`src/rtl/addsub_pipe_nbit_pkg.sv`:
```
// Shared constants for the pipelined adder-subtractor.
//   OP_ADD / OP_SUB : encodings of the add_n operation select
//   sat_max(w)      : largest signed w-bit value  (0111...1), w <= 64
//   sat_min(w)      : smallest signed w-bit value (1000...0), w <= 64
package addsub_pipe_nbit_pkg;

    localparam logic OP_ADD = 1'b0;
    localparam logic OP_SUB = 1'b1;

    localparam int MAX_W = 64;

    function automatic logic [MAX_W-1:0] sat_max(input int w);
        sat_max = (64'd1 << (w - 1)) - 64'd1;
    endfunction

    function automatic logic [MAX_W-1:0] sat_min(input int w);
        sat_min = 64'd1 << (w - 1);
    endfunction

endpackage

```
`src/rtl/rca_nbit.sv`:
```
// Plain n-bit ripple-carry adder used for one pipeline slice.
//   a, b  : operand slices
//   c_in  : carry into bit 0
//   s     : slice sum
//   c_out : carry out of bit n-1
module rca_nbit #(
    parameter int n = 4
) (
    input  logic [n-1:0] a,
    input  logic [n-1:0] b,
    input  logic         c_in,
    output logic [n-1:0] s,
    output logic         c_out
);

    logic [n:0] c;

    always_comb begin
        s    = '0;
        c    = '0;
        c[0] = c_in;
        for (int i = 0; i < n; i++) begin
            s[i]   = a[i] ^ b[i] ^ c[i];
            c[i+1] = (a[i] & b[i]) | (c[i] & (a[i] ^ b[i]));
        end
    end

    assign c_out = c[n];

endmodule

```
`src/rtl/addsub_pipe_nbit.sv`:
```
// Pipelined signed/unsigned adder-subtractor resolving SEG bits per stage,
// L = n/SEG stages, valid/ready handshake with full back-pressure.
//   clk, reset_n         : clock, asynchronous active-low reset
//   in_valid / in_ready  : input beat handshake
//   x, y, add_n, sat     : operands, 0=add 1=sub, signed saturation enable
//   out_valid / out_ready: result handshake
//   s, c_out, overflow   : result, MSB carry, signed overflow of raw sum
//   zero                 : s == 0 after saturation
// n must be a multiple of SEG and n <= 64.
module addsub_pipe_nbit
    import addsub_pipe_nbit_pkg::*;
#(
    parameter int n   = 16,
    parameter int SEG = 4
) (
    input  logic         clk,
    input  logic         reset_n,
    input  logic         in_valid,
    output logic         in_ready,
    input  logic [n-1:0] x,
    input  logic [n-1:0] y,
    input  logic         add_n,
    input  logic         sat,
    output logic         out_valid,
    input  logic         out_ready,
    output logic [n-1:0] s,
    output logic         c_out,
    output logic         overflow,
    output logic         zero
);

    localparam int L = n / SEG;
    localparam logic [n-1:0] S_MAX = n'(sat_max(n));
    localparam logic [n-1:0] S_MIN = n'(sat_min(n));

    // Whole pipe moves in lockstep; an empty or draining output frees it.
    logic adv;
    assign adv      = ~out_valid | out_ready;
    assign in_ready = adv;

    genvar k;
    for (k = 1; k <= L; k++) begin : g_stg
        // Width of the inverted-y slices still unprocessed on entry to stage k.
        localparam int YW = n - (k - 1) * SEG;

        // xs carries partial sum in its low (k-1)*SEG bits and the untouched
        // x slices above, so x's MSB is still present at the final stage.
        logic [n-1:0]    xs_i;
        logic [YW-1:0]   yb_i;
        logic            c_i;
        logic            v_i;
        logic            sat_i;
        logic [SEG-1:0]  sl_s;
        logic            sl_co;
        logic [n-1:0]    xs_nx;

        if (k == 1) begin : g_src
            // Subtraction as x + ~y + 1: invert y once, carry-in = 1.
            assign xs_i  = x;
            assign yb_i  = y ^ {n{add_n == OP_SUB}};
            assign c_i   = (add_n == OP_SUB);
            assign v_i   = in_valid;
            assign sat_i = sat;
        end else begin : g_src
            assign xs_i  = g_stg[k-1].g_mid.xs_q;
            assign yb_i  = g_stg[k-1].g_mid.yr_q;
            assign c_i   = g_stg[k-1].g_mid.c_q;
            assign v_i   = g_stg[k-1].g_mid.v_q;
            assign sat_i = g_stg[k-1].g_mid.sat_q;
        end

        rca_nbit #(.n(SEG)) u_rca (
            .a    (xs_i[(k-1)*SEG +: SEG]),
            .b    (yb_i[SEG-1:0]),
            .c_in (c_i),
            .s    (sl_s),
            .c_out(sl_co)
        );

        always_comb begin
            xs_nx = xs_i;
            xs_nx[(k-1)*SEG +: SEG] = sl_s;
        end

        if (k < L) begin : g_mid
            logic [n-1:0]      xs_d, xs_q;
            logic [YW-SEG-1:0] yr_d, yr_q;
            logic              c_d, c_q;
            logic              v_d, v_q;
            logic              sat_d, sat_q;

            always_comb begin
                xs_d  = adv ? xs_nx          : xs_q;
                yr_d  = adv ? yb_i[YW-1:SEG] : yr_q;
                c_d   = adv ? sl_co          : c_q;
                v_d   = adv ? v_i            : v_q;
                sat_d = adv ? sat_i          : sat_q;
            end

            always_ff @(posedge clk or negedge reset_n) begin
                if (!reset_n) begin
                    xs_q  <= '0;
                    yr_q  <= '0;
                    c_q   <= 1'b0;
                    v_q   <= 1'b0;
                    sat_q <= 1'b0;
                end else begin
                    xs_q  <= xs_d;
                    yr_q  <= yr_d;
                    c_q   <= c_d;
                    v_q   <= v_d;
                    sat_q <= sat_d;
                end
            end
        end else begin : g_fin
            logic         xa, yb, r, ovf_raw;
            logic [n-1:0] s_fin;
            logic [n-1:0] s_d, s_q;
            logic         c_d, c_q;
            logic         ovf_d, ovf_q;
            logic         z_d, z_q;
            logic         v_d, v_q;

            always_comb begin
                xa      = xs_i[n-1];
                yb      = yb_i[SEG-1];
                r       = sl_s[SEG-1];
                // Operands of equal sign producing a result of the other sign.
                ovf_raw = (xa & yb & ~r) | (~xa & ~yb & r);
                // On overflow the true result lies beyond the limit on x's side.
                s_fin   = (sat_i & ovf_raw) ? (xa ? S_MIN : S_MAX) : xs_nx;

                s_d     = adv ? s_fin           : s_q;
                c_d     = adv ? sl_co           : c_q;
                ovf_d   = adv ? ovf_raw         : ovf_q;
                z_d     = adv ? (s_fin == '0)   : z_q;
                v_d     = adv ? v_i             : v_q;
            end

            always_ff @(posedge clk or negedge reset_n) begin
                if (!reset_n) begin
                    s_q   <= '0;
                    c_q   <= 1'b0;
                    ovf_q <= 1'b0;
                    z_q   <= 1'b0;
                    v_q   <= 1'b0;
                end else begin
                    s_q   <= s_d;
                    c_q   <= c_d;
                    ovf_q <= ovf_d;
                    z_q   <= z_d;
                    v_q   <= v_d;
                end
            end
        end
    end

    assign out_valid = g_stg[L].g_fin.v_q;
    assign s         = g_stg[L].g_fin.s_q;
    assign c_out     = g_stg[L].g_fin.c_q;
    assign overflow  = g_stg[L].g_fin.ovf_q;
    assign zero      = g_stg[L].g_fin.z_q;

endmodule

```
`config.mk`:
```
export PLATFORM = ihp-sg13g2
export DESIGN_NAME = addsub_pipe_nbit
export DESIGN_NICKNAME = d
export VERILOG_FILES = /design/src/rtl/addsub_pipe_nbit_pkg.sv /design/src/rtl/rca_nbit.sv /design/src/rtl/addsub_pipe_nbit.sv
export SDC_FILE = /design/constraint.sdc
export NUM_CORES = 1
export LEC_CHECK = 0
export BUFFER_PORTS_ARGS = -buffer_cell sg13g2_buf_2
export CORE_ASPECT_RATIO = 1.5
export CORE_MARGIN = 17
export CORE_UTILIZATION = 33
export DETAILED_ROUTE_END_ITERATION = 10
export SLEW_MARGIN = 20
export SYNTH_ARGS = -nofsm -noshare
export SYNTH_HDL_FRONTEND = slang
export SYNTH_HIERARCHICAL = 1
export SYNTH_SLANG_ARGS = --single-unit
```
`constraint.sdc`:
```
create_clock -name clk -period 4.4 [get_ports clk]
set_clock_uncertainty 0.2 [all_clocks]
set_input_delay 0.66 -clock clk [delete_from_list [all_inputs] [get_ports clk]]
set_output_delay 0.66 -clock clk [all_outputs]
set_load 0.03 [all_outputs]
```
==> reports/metrics.csv, run 1 <==
stage,metric,value,unit
outcome,run status,"finished, violations left",
outcome,failing checks,fanout limit,
logic_synthesis,mux cell area share after synthesis,0.1505,
logic_synthesis,Compound-Gate Fraction of Synth Area,0.07603,
worst_setup_path,Worst EP arrival,2.20,ns
worst_hold_path,Hold WC Path Type,register to register,
logic_synthesis,main combinational cell family by area after synthesis,multiplexers,
routing,DRT iter0 DRCs,113,
cells_and_area,# diodes,0,
logic_synthesis,XOR/XNOR share of the synthesized area,0.08141,
routing,DRT Wirelength,13.23,mm
worst_setup_path,CP Capture Type,register,
die,Core Region,0.02526,mm²
logic_synthesis,Post-Syn Area,0.008559,mm²
power,VDD IR max,0.004168,V
die,Chip Height,231.2,µm
global_routing,initial antenna violation count,0,
clocking,post_cts resized,0,
sta,worst slew pin tran,0.3743,ns
die,FP Rows,51,
flow_run,maxcap violations,0,
worst_setup_path,critical path type,register to register,
routing,DR WL/cell,26.51,µm
power,pwr/cell area,390.2,mW/mm²
sta,max-fanout violation count,1,
global_routing,pin count of the biggest net entering global routing,17,
sta,Slew Limit Fails,0,
power,Power Internal,2879,µW
routing,Detail Route Antenna Nets,0,
logic_synthesis,post-synthesis simple-gate area fraction,0.07145,
die,die width,165.5,µm
power,P_sw,985.5,µW
die,Ports,59,
logic_synthesis,register area share after synthesis,0.5782,
sta,Final min period,2.238,ns
sta,Fin Setup TNS,0,ns
clocking,Post-CTS Setup Bufs,0,
cells_and_area,share of cells above drive strength 1,0.1824,
logic_synthesis,register bit total from synthesis,101,
place,gpl congestion,0.5091,
logic_synthesis,"Primary FF master, synth",dfrbpq_1,
power,sequential share of power,0.517,
clocking,htree depth,4,
die,Starting Density,0.3388,
sta,endpoints failing hold,0,
cells_and_area,fin cells,499,
worst_setup_path,CP Data Required Time,4.36,ns
clocking,hold buffer count at CTS,0,
power,Switching Fraction,0.2550,
clocking,TritonCTS clock tree,built,
clocking,clk root buf,buf_8,
place,Post-DP HPWL,10.36,mm
clocking,Clock transition at path regs,0.03,ns
logic_synthesis,syn_nets,429,
global_routing,"Remaining Overflow, GRT",0,
sta,period utilization,0.5086,
global_routing,GR Util All Layers,0.04823,
logic_synthesis,share of the synthesized area in the top cell type,0.5782,
logic_synthesis,Synth top cells by count,"dfrbpq_1 (101), mux2_1 (71), xnor2_1 (44)",
logic_synthesis,post-synth cell types,27,
power,Lkg Pwr,1.028,µW
place,# port buffers,58,
worst_setup_path,element type at the critical path start,register,
routing,drt drc,0,
cells_and_area,layout overhead on the synthesized area,15.73,%
sta,Fmax,446.9,MHz
worst_setup_path,critical path peak fanout,8,
power,"Power, Total",3865,µW
global_routing,first-pass GRT wire length,20.97,mm
worst_setup_path,reg2reg setup slack,2.16,ns
die,die area,0.03827,mm²
clocking,Num CTS Buffers,17,
global_routing,vias in the first global route,3278,
sta,Slew HR,0.8507,
logic_synthesis,synth warn,7,
clocking,clk buf depth,2,
die,n_taps,0,
cells_and_area,post-layout util,0.3921,
sta,Final setup viols,0,
logic_synthesis,Mapped Cells,391,
place,Placed Cells,471,
clocking,Worst-Skew Late Latency,0.30,ns
routing,1st-pass router iterations,4,
sta,RSZ-0062 raised after global routing,false,
logic_synthesis,top-count cell post-synth,dfrbpq_1,
logic_synthesis,Syn Area/Cell,21.89,µm²
power,combinational fraction of design power,0.272,
routing,DR vias,2990,
routing,Vias/cell,5.992,
logic_synthesis,synth top area cells,"dfrbpq_1 (58%), mux2_1 (15%), xnor2_1 (7.5%), nand2_1 (3.3%), o21ai_1 (3.2%)",
power,Clock power frac,0.211,
cells_and_area,final net count,528,
clocking,Sink Count,101,
logic_synthesis,dominant cell type by area after synthesis,dfrbpq_1,
[through the flow]
step                worst slack (ns)  hold WS, ns  area, µm²
global route                   1.944       0.1074       9905
global placement               2.142      0.07470       9096
finish                         2.162      0.08173       9905
detailed placement             2.096      0.07862       9096
CTS                            2.162      0.08662       9905
floorplan                      2.357      0.06205       8559
[sequential cells by signal, summed over array words and instances (netlist names)]
signal,flops
c_out,1
g_stg.g_mid.c_q,3
g_stg.g_mid.sat_q,3
g_stg.g_mid.v_q,3
g_stg.g_mid.xs_q,48
g_stg.g_mid.yr_q,24
out_valid,1
overflow,1
s,16
zero,1
[worst max-delay path: stages, from the launching register on]
cell and delay, ns:
dfrbpq_1 0.21, o21ai_1 0.16, a21oi_2 0.14, o21ai_1 0.11, nand2_1 0.09, xnor2_1 0.15
buf_1 0.15, and2_1 0.10, a22oi_1 0.31, buf_1 0.30, nand2_1 0.11, a22oi_1 0.08
[kinds of logic (layout without fill, tap and decap cells)]
| family | count (synthesis) | in the layout |
|---|---|---|
| xor+xnor | 48 | 48 |
| compound gates | 65 | 65 |
| buf+inv | 33 | 141 |
| simple gates | 73 | 73 |
| mux | 71 | 71 |
| flops | 101 | 101 |
[power groups by stage]
stage / sequential [µW] / combinational (µW) / clock (µW)
2_1_floorplan: 2030 / 831 / 0
3_3_place_gp: 2000 / 1030 / 0
3_5_place_dp: 2010 / 1050 / 0
4_1_cts: 2010 / 1060 / 831
5_1_grt: 2040 / 1150 / 864
6_report: 2000 / 1050 / 815
[per-layer routing]
| metal | GRT usage | vias up | wire [µm] |
|---|---|---|---|
| Metal1 | - | 1641 | - |
| Metal2 | 0.1179 | 1339 | 7130 |
| Metal3 | 0.07827 | 10 | 6020 |
| Metal4 | 0 | 0 | 76 |
| Metal5 | 0 | - | 0 |
[placed cells by master (no fill, tap or decap), types with 2 or more instances in the layout]
cell type / instances
a22oi_1: 20
xor2_1: 4
nor2b_1: 3
nor4_1: 4
o21ai_1: 30
buf_2: 58
nor2_1: 6
nand2_1: 39
dfrbpq_1: 101
or2_1: 4
xnor2_1: 44
mux2_1: 71
a21oi_2: 4
a21oi_1: 10
buf_16: 16
nand2b_1: 2
inv_1: 25
nand2_2: 10
and2_1: 2
buf_1: 40
[layout make-up]
| class | instances | area (µm²) |
|---|---|---|
| repair buffers | 98 | 816.5 |
| flip-flops and latches | 101 | 4948 |
| clock inverters | 11 | 59.88 |
| clock buffers | 17 | 749.3 |
| multi-input cells | 257 | 3248 |
| inverters | 15 | 83.46 |
| fillers | 1534 | 15360 |
[path summary, 6_finish.rpt]
kind / start / depth (start not counted) / to
max in group asynchronous: reset_n / 5 / g_stg[1].g_mid.xs_q[8]
setup / recovery: g_stg[3].g_mid.yr_q[0] / 11 / s[6]
hold / removal: g_stg[1].g_mid.yr_q[6] / 2 / g_stg[1].g_mid.yr_q[6]
hold reg to reg: g_stg[1].g_mid.yr_q[6] / 2 / g_stg[1].g_mid.yr_q[6]
min in group asynchronous: reset_n / 1 / g_stg[3].g_mid.xs_q[0]
setup reg to reg: g_stg[3].g_mid.yr_q[0] / 11 / s[6]
Note: power is estimated with default switching activity, not from simulation.
==> inputs of run 2 (changes only) <==
--- a/config.mk
+++ b/config.mk
@@ -5,6 +5,7 @@
 export SDC_FILE = /design/constraint.sdc
 export NUM_CORES = 1
 export LEC_CHECK = 0
+export ABC_AREA = 1
 export BUFFER_PORTS_ARGS = -buffer_cell sg13g2_buf_2
 export CORE_ASPECT_RATIO = 1.5
 export CORE_MARGIN = 17
==> constraint.sdc (replaced) <==
create_clock -name clk -period 2 [get_ports clk]
set_clock_uncertainty 0.2 [all_clocks]
set_input_delay 0.3 -clock clk [delete_from_list [all_inputs] [get_ports clk]]
set_output_delay 0.3 -clock clk [all_outputs]
set_load 0.03 [all_outputs]
==> run 2 against run 1 <==
Against the previous run:
- the run still ends with fanout limit unresolved
- synthesized cell count up 14%
- maximum frequency increased by 23%
- sequential cell count unchanged
- clock power rose by 120%
- count of clock-buffer cells in the layout unchanged
- wire length is 5.4% lower
- die area is 0.94% lower
- critical endpoint is now s[15]
==> reports/metrics.csv, run 2 <==
stage,metric,value,unit,change
power,Power Internal,6211,µW,was 2879 µW
routing,Top Layer Used,Metal4,,unchanged
clocking,clk buf depth,2,,unchanged
logic_synthesis,"Primary FF master, synth",dfrbpq_1,,unchanged
power,Clock power frac,0.213,,was 0.211
power,VDD IR max,0.006084,V,was 0.004168 V
cells_and_area,multi-input logic area,0.003072,mm²,was 0.003248 mm²
logic_synthesis,Syn Area/Cell,19.06,µm²,was 21.89 µm²
logic_synthesis,post-synthesis simple-gate area fraction,0.1280,,was 0.07145
logic_synthesis,share of the synthesized area in the top cell type,0.5849,,was 0.5782
worst_setup_path,r2r worst-path depth,17,,was 11
die,n_taps,0,,unchanged
logic_synthesis,syn_nets,482,,was 429
power,combinational fraction of design power,0.276,,was 0.272
global_routing,vias in the first global route,3461,,"was 3,278"
worst_setup_path,most used cell along the critical path,nand2_2,,
power,P_sw,2165,µW,was 985.5 µW
cells_and_area,# diodes,0,,unchanged
cells_and_area,layout overhead on the synthesized area,21.70,%,was 15.73%
die,Core Region,0.02508,mm²,was 0.02526 mm²
global_routing,"Remaining Overflow, GRT",0,,unchanged
worst_setup_path,critical path type,register to register,,unchanged
sta,Final setup viols,0,,unchanged
worst_setup_path,Worst EP arrival,1.79,ns,was 2.20 ns
worst_setup_path,reg2reg setup slack,0.17,ns,was 2.16 ns
clocking,TritonCTS clock tree,built,,unchanged
sta,endpoints failing hold,0,,unchanged
worst_hold_path,min-delay src,y[6],,was g_stg[1].g_mid.yr_q[6]
die,Chip Height,230.1,µm,was 231.2 µm
routing,DR vias,3171,,"was 2,990"
sta,hold slack,0.01781,ns,was 0.08173 ns
place,Post-DP HPWL,10.00,mm,was 10.36 mm
global_routing,initial antenna violation count,0,,unchanged
flow_run,maxcap violations,0,,unchanged
clocking,Num CTS Buffers,17,,unchanged
logic_synthesis,register area share after synthesis,0.5849,,was 0.5782
cells_and_area,share of cells above drive strength 1,0.1854,,was 0.1824
power,sequential share of power,0.511,,was 0.517
cells_and_area,most frequent cells in the layout,"dfrbpq_1 (101), nand2_1 (74), buf_2 (63)",,"was dfrbpq_1 (101), mux2_1 (71), buf_2 (58)"
global_routing,GR Util All Layers,0.04810,,was 0.04823
worst_setup_path,CP Data Required Time,1.96,ns,was 4.36 ns
place,Post-DP Area,0.009141,mm²,was 0.009096 mm²
logic_synthesis,Mapped Cells,444,,was 391
routing,DR WL/cell,21.69,µm,was 26.51 µm
logic_synthesis,XOR/XNOR share of the synthesized area,0.06863,,was 0.08141
worst_setup_path,CP peak stage delay,0.21,ns,was 0.31 ns
routing,DRT Wirelength,12.52,mm,was 13.23 mm
clocking,Post-CTS Setup Bufs,0,,unchanged
worst_hold_path,Min-Delay Endpoint,g_stg[1].g_mid.yr_q[2],,was g_stg[1].g_mid.yr_q[6]
place,# port buffers,58,,unchanged
worst_hold_path,Hold WC Path Type,input pin to register,,was register to register
logic_synthesis,Post-Syn Area,0.008461,mm²,was 0.008559 mm²
cells_and_area,post-layout util,0.4106,,was 0.3921
logic_synthesis,main combinational cell family by area after synthesis,simple AND/OR/NAND/NOR gates,,was multiplexers
clocking,Worst-Skew Late Latency,0.30,ns,about the same
routing,Detail Route Antenna Nets,0,,unchanged
routing,DRT iter0 DRCs,98,,was 113
global_routing,first-pass GRT wire length,20.57,mm,was 20.97 mm
sta,Slew Limit Fails,0,,unchanged
cells_and_area,"commonest non-fill, non-tap cell in the layout",dfrbpq_1,,unchanged
worst_setup_path,worst-path cell chain,inv_4 > o21ai_1 > nand2_1 > nand2_2 > nand2_2 > nand2_2 > nand2_1 > nand2_1 > inv_4 > nand3_1 > nand2_2 > nand2_2 > nor2_2 > nor2_2 > buf_2 > nand2_1 > o21ai_1,,was o21ai_1 > a21oi_2 > o21ai_1 > nand2_1 > xnor2_1 > buf_1 > and2_1 > a22oi_1 > buf_1 > nand2_1 > a22oi_1
logic_synthesis,Compound-Gate Fraction of Synth Area,0.06770,,was 0.07603
logic_synthesis,post-synth cell types,21,,was 27
sta,Final min period,1.827,ns,was 2.238 ns
worst_setup_path,CP Capture Type,register,,unchanged
cells_and_area,Largest Register,g_stg.g_mid.xs_q,,unchanged
sta,max-fanout violation count,1,,unchanged
outcome,run status,"finished, violations left",,unchanged
logic_synthesis,Synth top cells by count,"dfrbpq_1 (101), nand2_1 (74), mux2_1 (46)",,"was dfrbpq_1 (101), mux2_1 (71), xnor2_1 (44)"
clocking,Clock transition at path regs,0.03,ns,about the same
sta,Fin Setup TNS,0,ns,unchanged
worst_setup_path,worst reg2reg startpoint,g_stg[3].g_mid.c_q,,was g_stg[3].g_mid.yr_q[0]
routing,WL Metal2,6.935,mm,was 7.130 mm
sta,worst slew pin tran,0.2662,ns,was 0.3743 ns
clocking,htree depth,4,,unchanged
global_routing,pin count of the biggest net entering global routing,17,,unchanged
outcome,failing checks,fanout limit,,unchanged
logic_synthesis,mux cell area share after synthesis,0.09866,,was 0.1505
cells_and_area,max reg flops,48,,unchanged
die,FP Rows,51,,unchanged
logic_synthesis,synth top area cells,"dfrbpq_1 (58%), mux2_1 (9.9%), nand2_1 (6.3%), xor2_1 (4.1%), xnor2_1 (2.7%)",,"was dfrbpq_1 (58%), mux2_1 (15%), xnor2_1 (7.5%), nand2_1 (3.3%), o21ai_1 (3.2%)"
logic_synthesis,top-count cell post-synth,dfrbpq_1,,unchanged
power,Lkg Pwr,0.9900,µW,was 1.028 µW
cells_and_area,FF+latch area,0.004948,mm²,unchanged
power,Switching Fraction,0.2585,,was 0.2550
clocking,clk root buf,buf_8,,unchanged
routing,drt drc,0,,unchanged
logic_synthesis,synth warn,7,,unchanged
logic_synthesis,dominant cell type by area after synthesis,dfrbpq_1,,unchanged
die,Starting Density,0.3374,,was 0.3388
worst_setup_path,element type at the critical path start,register,,unchanged
power,pwr/cell area,813.6,mW/mm²,was 390.2 mW/mm²
cells_and_area,design area,0.01030,mm²,was 0.009905 mm²
sta,Slew HR,0.8938,,was 0.8507
die,die width,164.7,µm,was 165.5 µm
routing,1st-pass router iterations,4,,unchanged
worst_setup_path,worst r2r dst,s[15],,was s[6]
sta,Fmax,547.5,MHz,was 446.9 MHz
worst_hold_path,Hold Path Depth,3,,was 2
sta,period utilization,0.9133,,was 0.5086
die,die area,0.03791,mm²,was 0.03827 mm²
place,gpl congestion,0.4975,,was 0.5091
routing,Metal3 wire length,5.490,mm,was 6.020 mm
sta,RSZ-0062 raised after global routing,true,,was false
routing,DR WL Metal4,91,µm,was 76 µm
logic_synthesis,register bit total from synthesis,101,,unchanged
worst_setup_path,slowest CP cell,dfrbpq_1,,was a22oi_1
die,Ports,59,,unchanged
power,"Power, Total",8377,µW,was 3865 µW
cells_and_area,Fillers,1533,,"was 1,534"
routing,Vias/cell,5.496,,was 5.992
worst_setup_path,critical path peak fanout,8,,unchanged
clocking,Sink Count,101,,unchanged
cells_and_area,final net count,606,,was 528
run 2: changes by cell type in the layout (fill, tap and decap cells not counted), moves of 12 or more:
cell	delta
inv_1	+23
nor2_1	+20
mux2_1	-25
xnor2_1	-28
nand2_1	+35
xor2_1	+20
dlygate4sd3_1	+21
a21oi_1	+12
run 2: layout make-up:
class                           count  share of cell area
Sequential cell                   101              0.4805
Multi-Input combinational cell    281              0.2983
Timing Repair Buffer              124              0.1170
Clock buffer                       17             0.07278
Inverter                           43             0.02555
Clock inverter                     11            0.005815
run 2: power groups by stage:
stage	Combinational [µW]	Sequential [µW]	Clock, µW
2_1_floorplan	1600	4390	0
4_1_cts	2330	4300	1830
5_1_grt	2610	4370	1900
3_5_place_dp	2290	4330	0
3_3_place_gp	2230	4300	0
6_report	2310	4280	1790
run 2: cell families after synthesis:
kind of cell	after synthesis
AND/OR/NAND/NOR	135
XOR/XNOR	40
multiplexers	46
buffers and inverters	62
AO/OA/AOI/OAI	60
flip-flops	101
run 2: critical path: cells and delay by family, from the launching register on:
family                 cells  cell delay, ns
DFF                        1            0.21
buffers and inverters      3            0.25
and+or+nand+nor           12            0.84
AOI/OAI and AO/OA          2            0.18
run 2: repair_timing:
| action | CTS | global route |
|---|---|---|
| hold endpoints to repair | 21 | 0 |
| hold buffers | 21 | 0 |
| resized for setup | 0 | 2 |
| setup endpoints to repair | 0 | 7 |
run 2: worst max path at each step:
stage,startpoint,end,slack (ns),cells past startpoint
floorplan,add_n,g_stg[1].g_mid.xs_q[3],0.40,11
global placement,g_stg[3].g_mid.xs_q[12],s[15],0.25,17
detailed placement,g_stg[3].g_mid.c_q,s[15],0.15,17
CTS,g_stg[3].g_mid.c_q,s[15],0.13,17
global route,g_stg[3].g_mid.xs_q[12],s[15],-0.03,17
finish,g_stg[3].g_mid.c_q,s[15],0.17,17
run 2: layer usage:
| metal | vias to the layer above | track usage |
|---|---|---|
| Metal5 | - | 0 |
| Metal1 | 1786 | - |
| Metal3 | 23 | 0.07536 |
| Metal2 | 1362 | 0.1218 |
| Metal4 | 0 | 0 |
run 2: through the flow:
stage | setup slack, ns | instances
floorplan | 0.3994 | 444
global placement | 0.2534 | 528
detailed placement | 0.1451 | 528
CTS | 0.1346 | 577
global route | -0.03345 | 577
finish | 0.1734 | 577
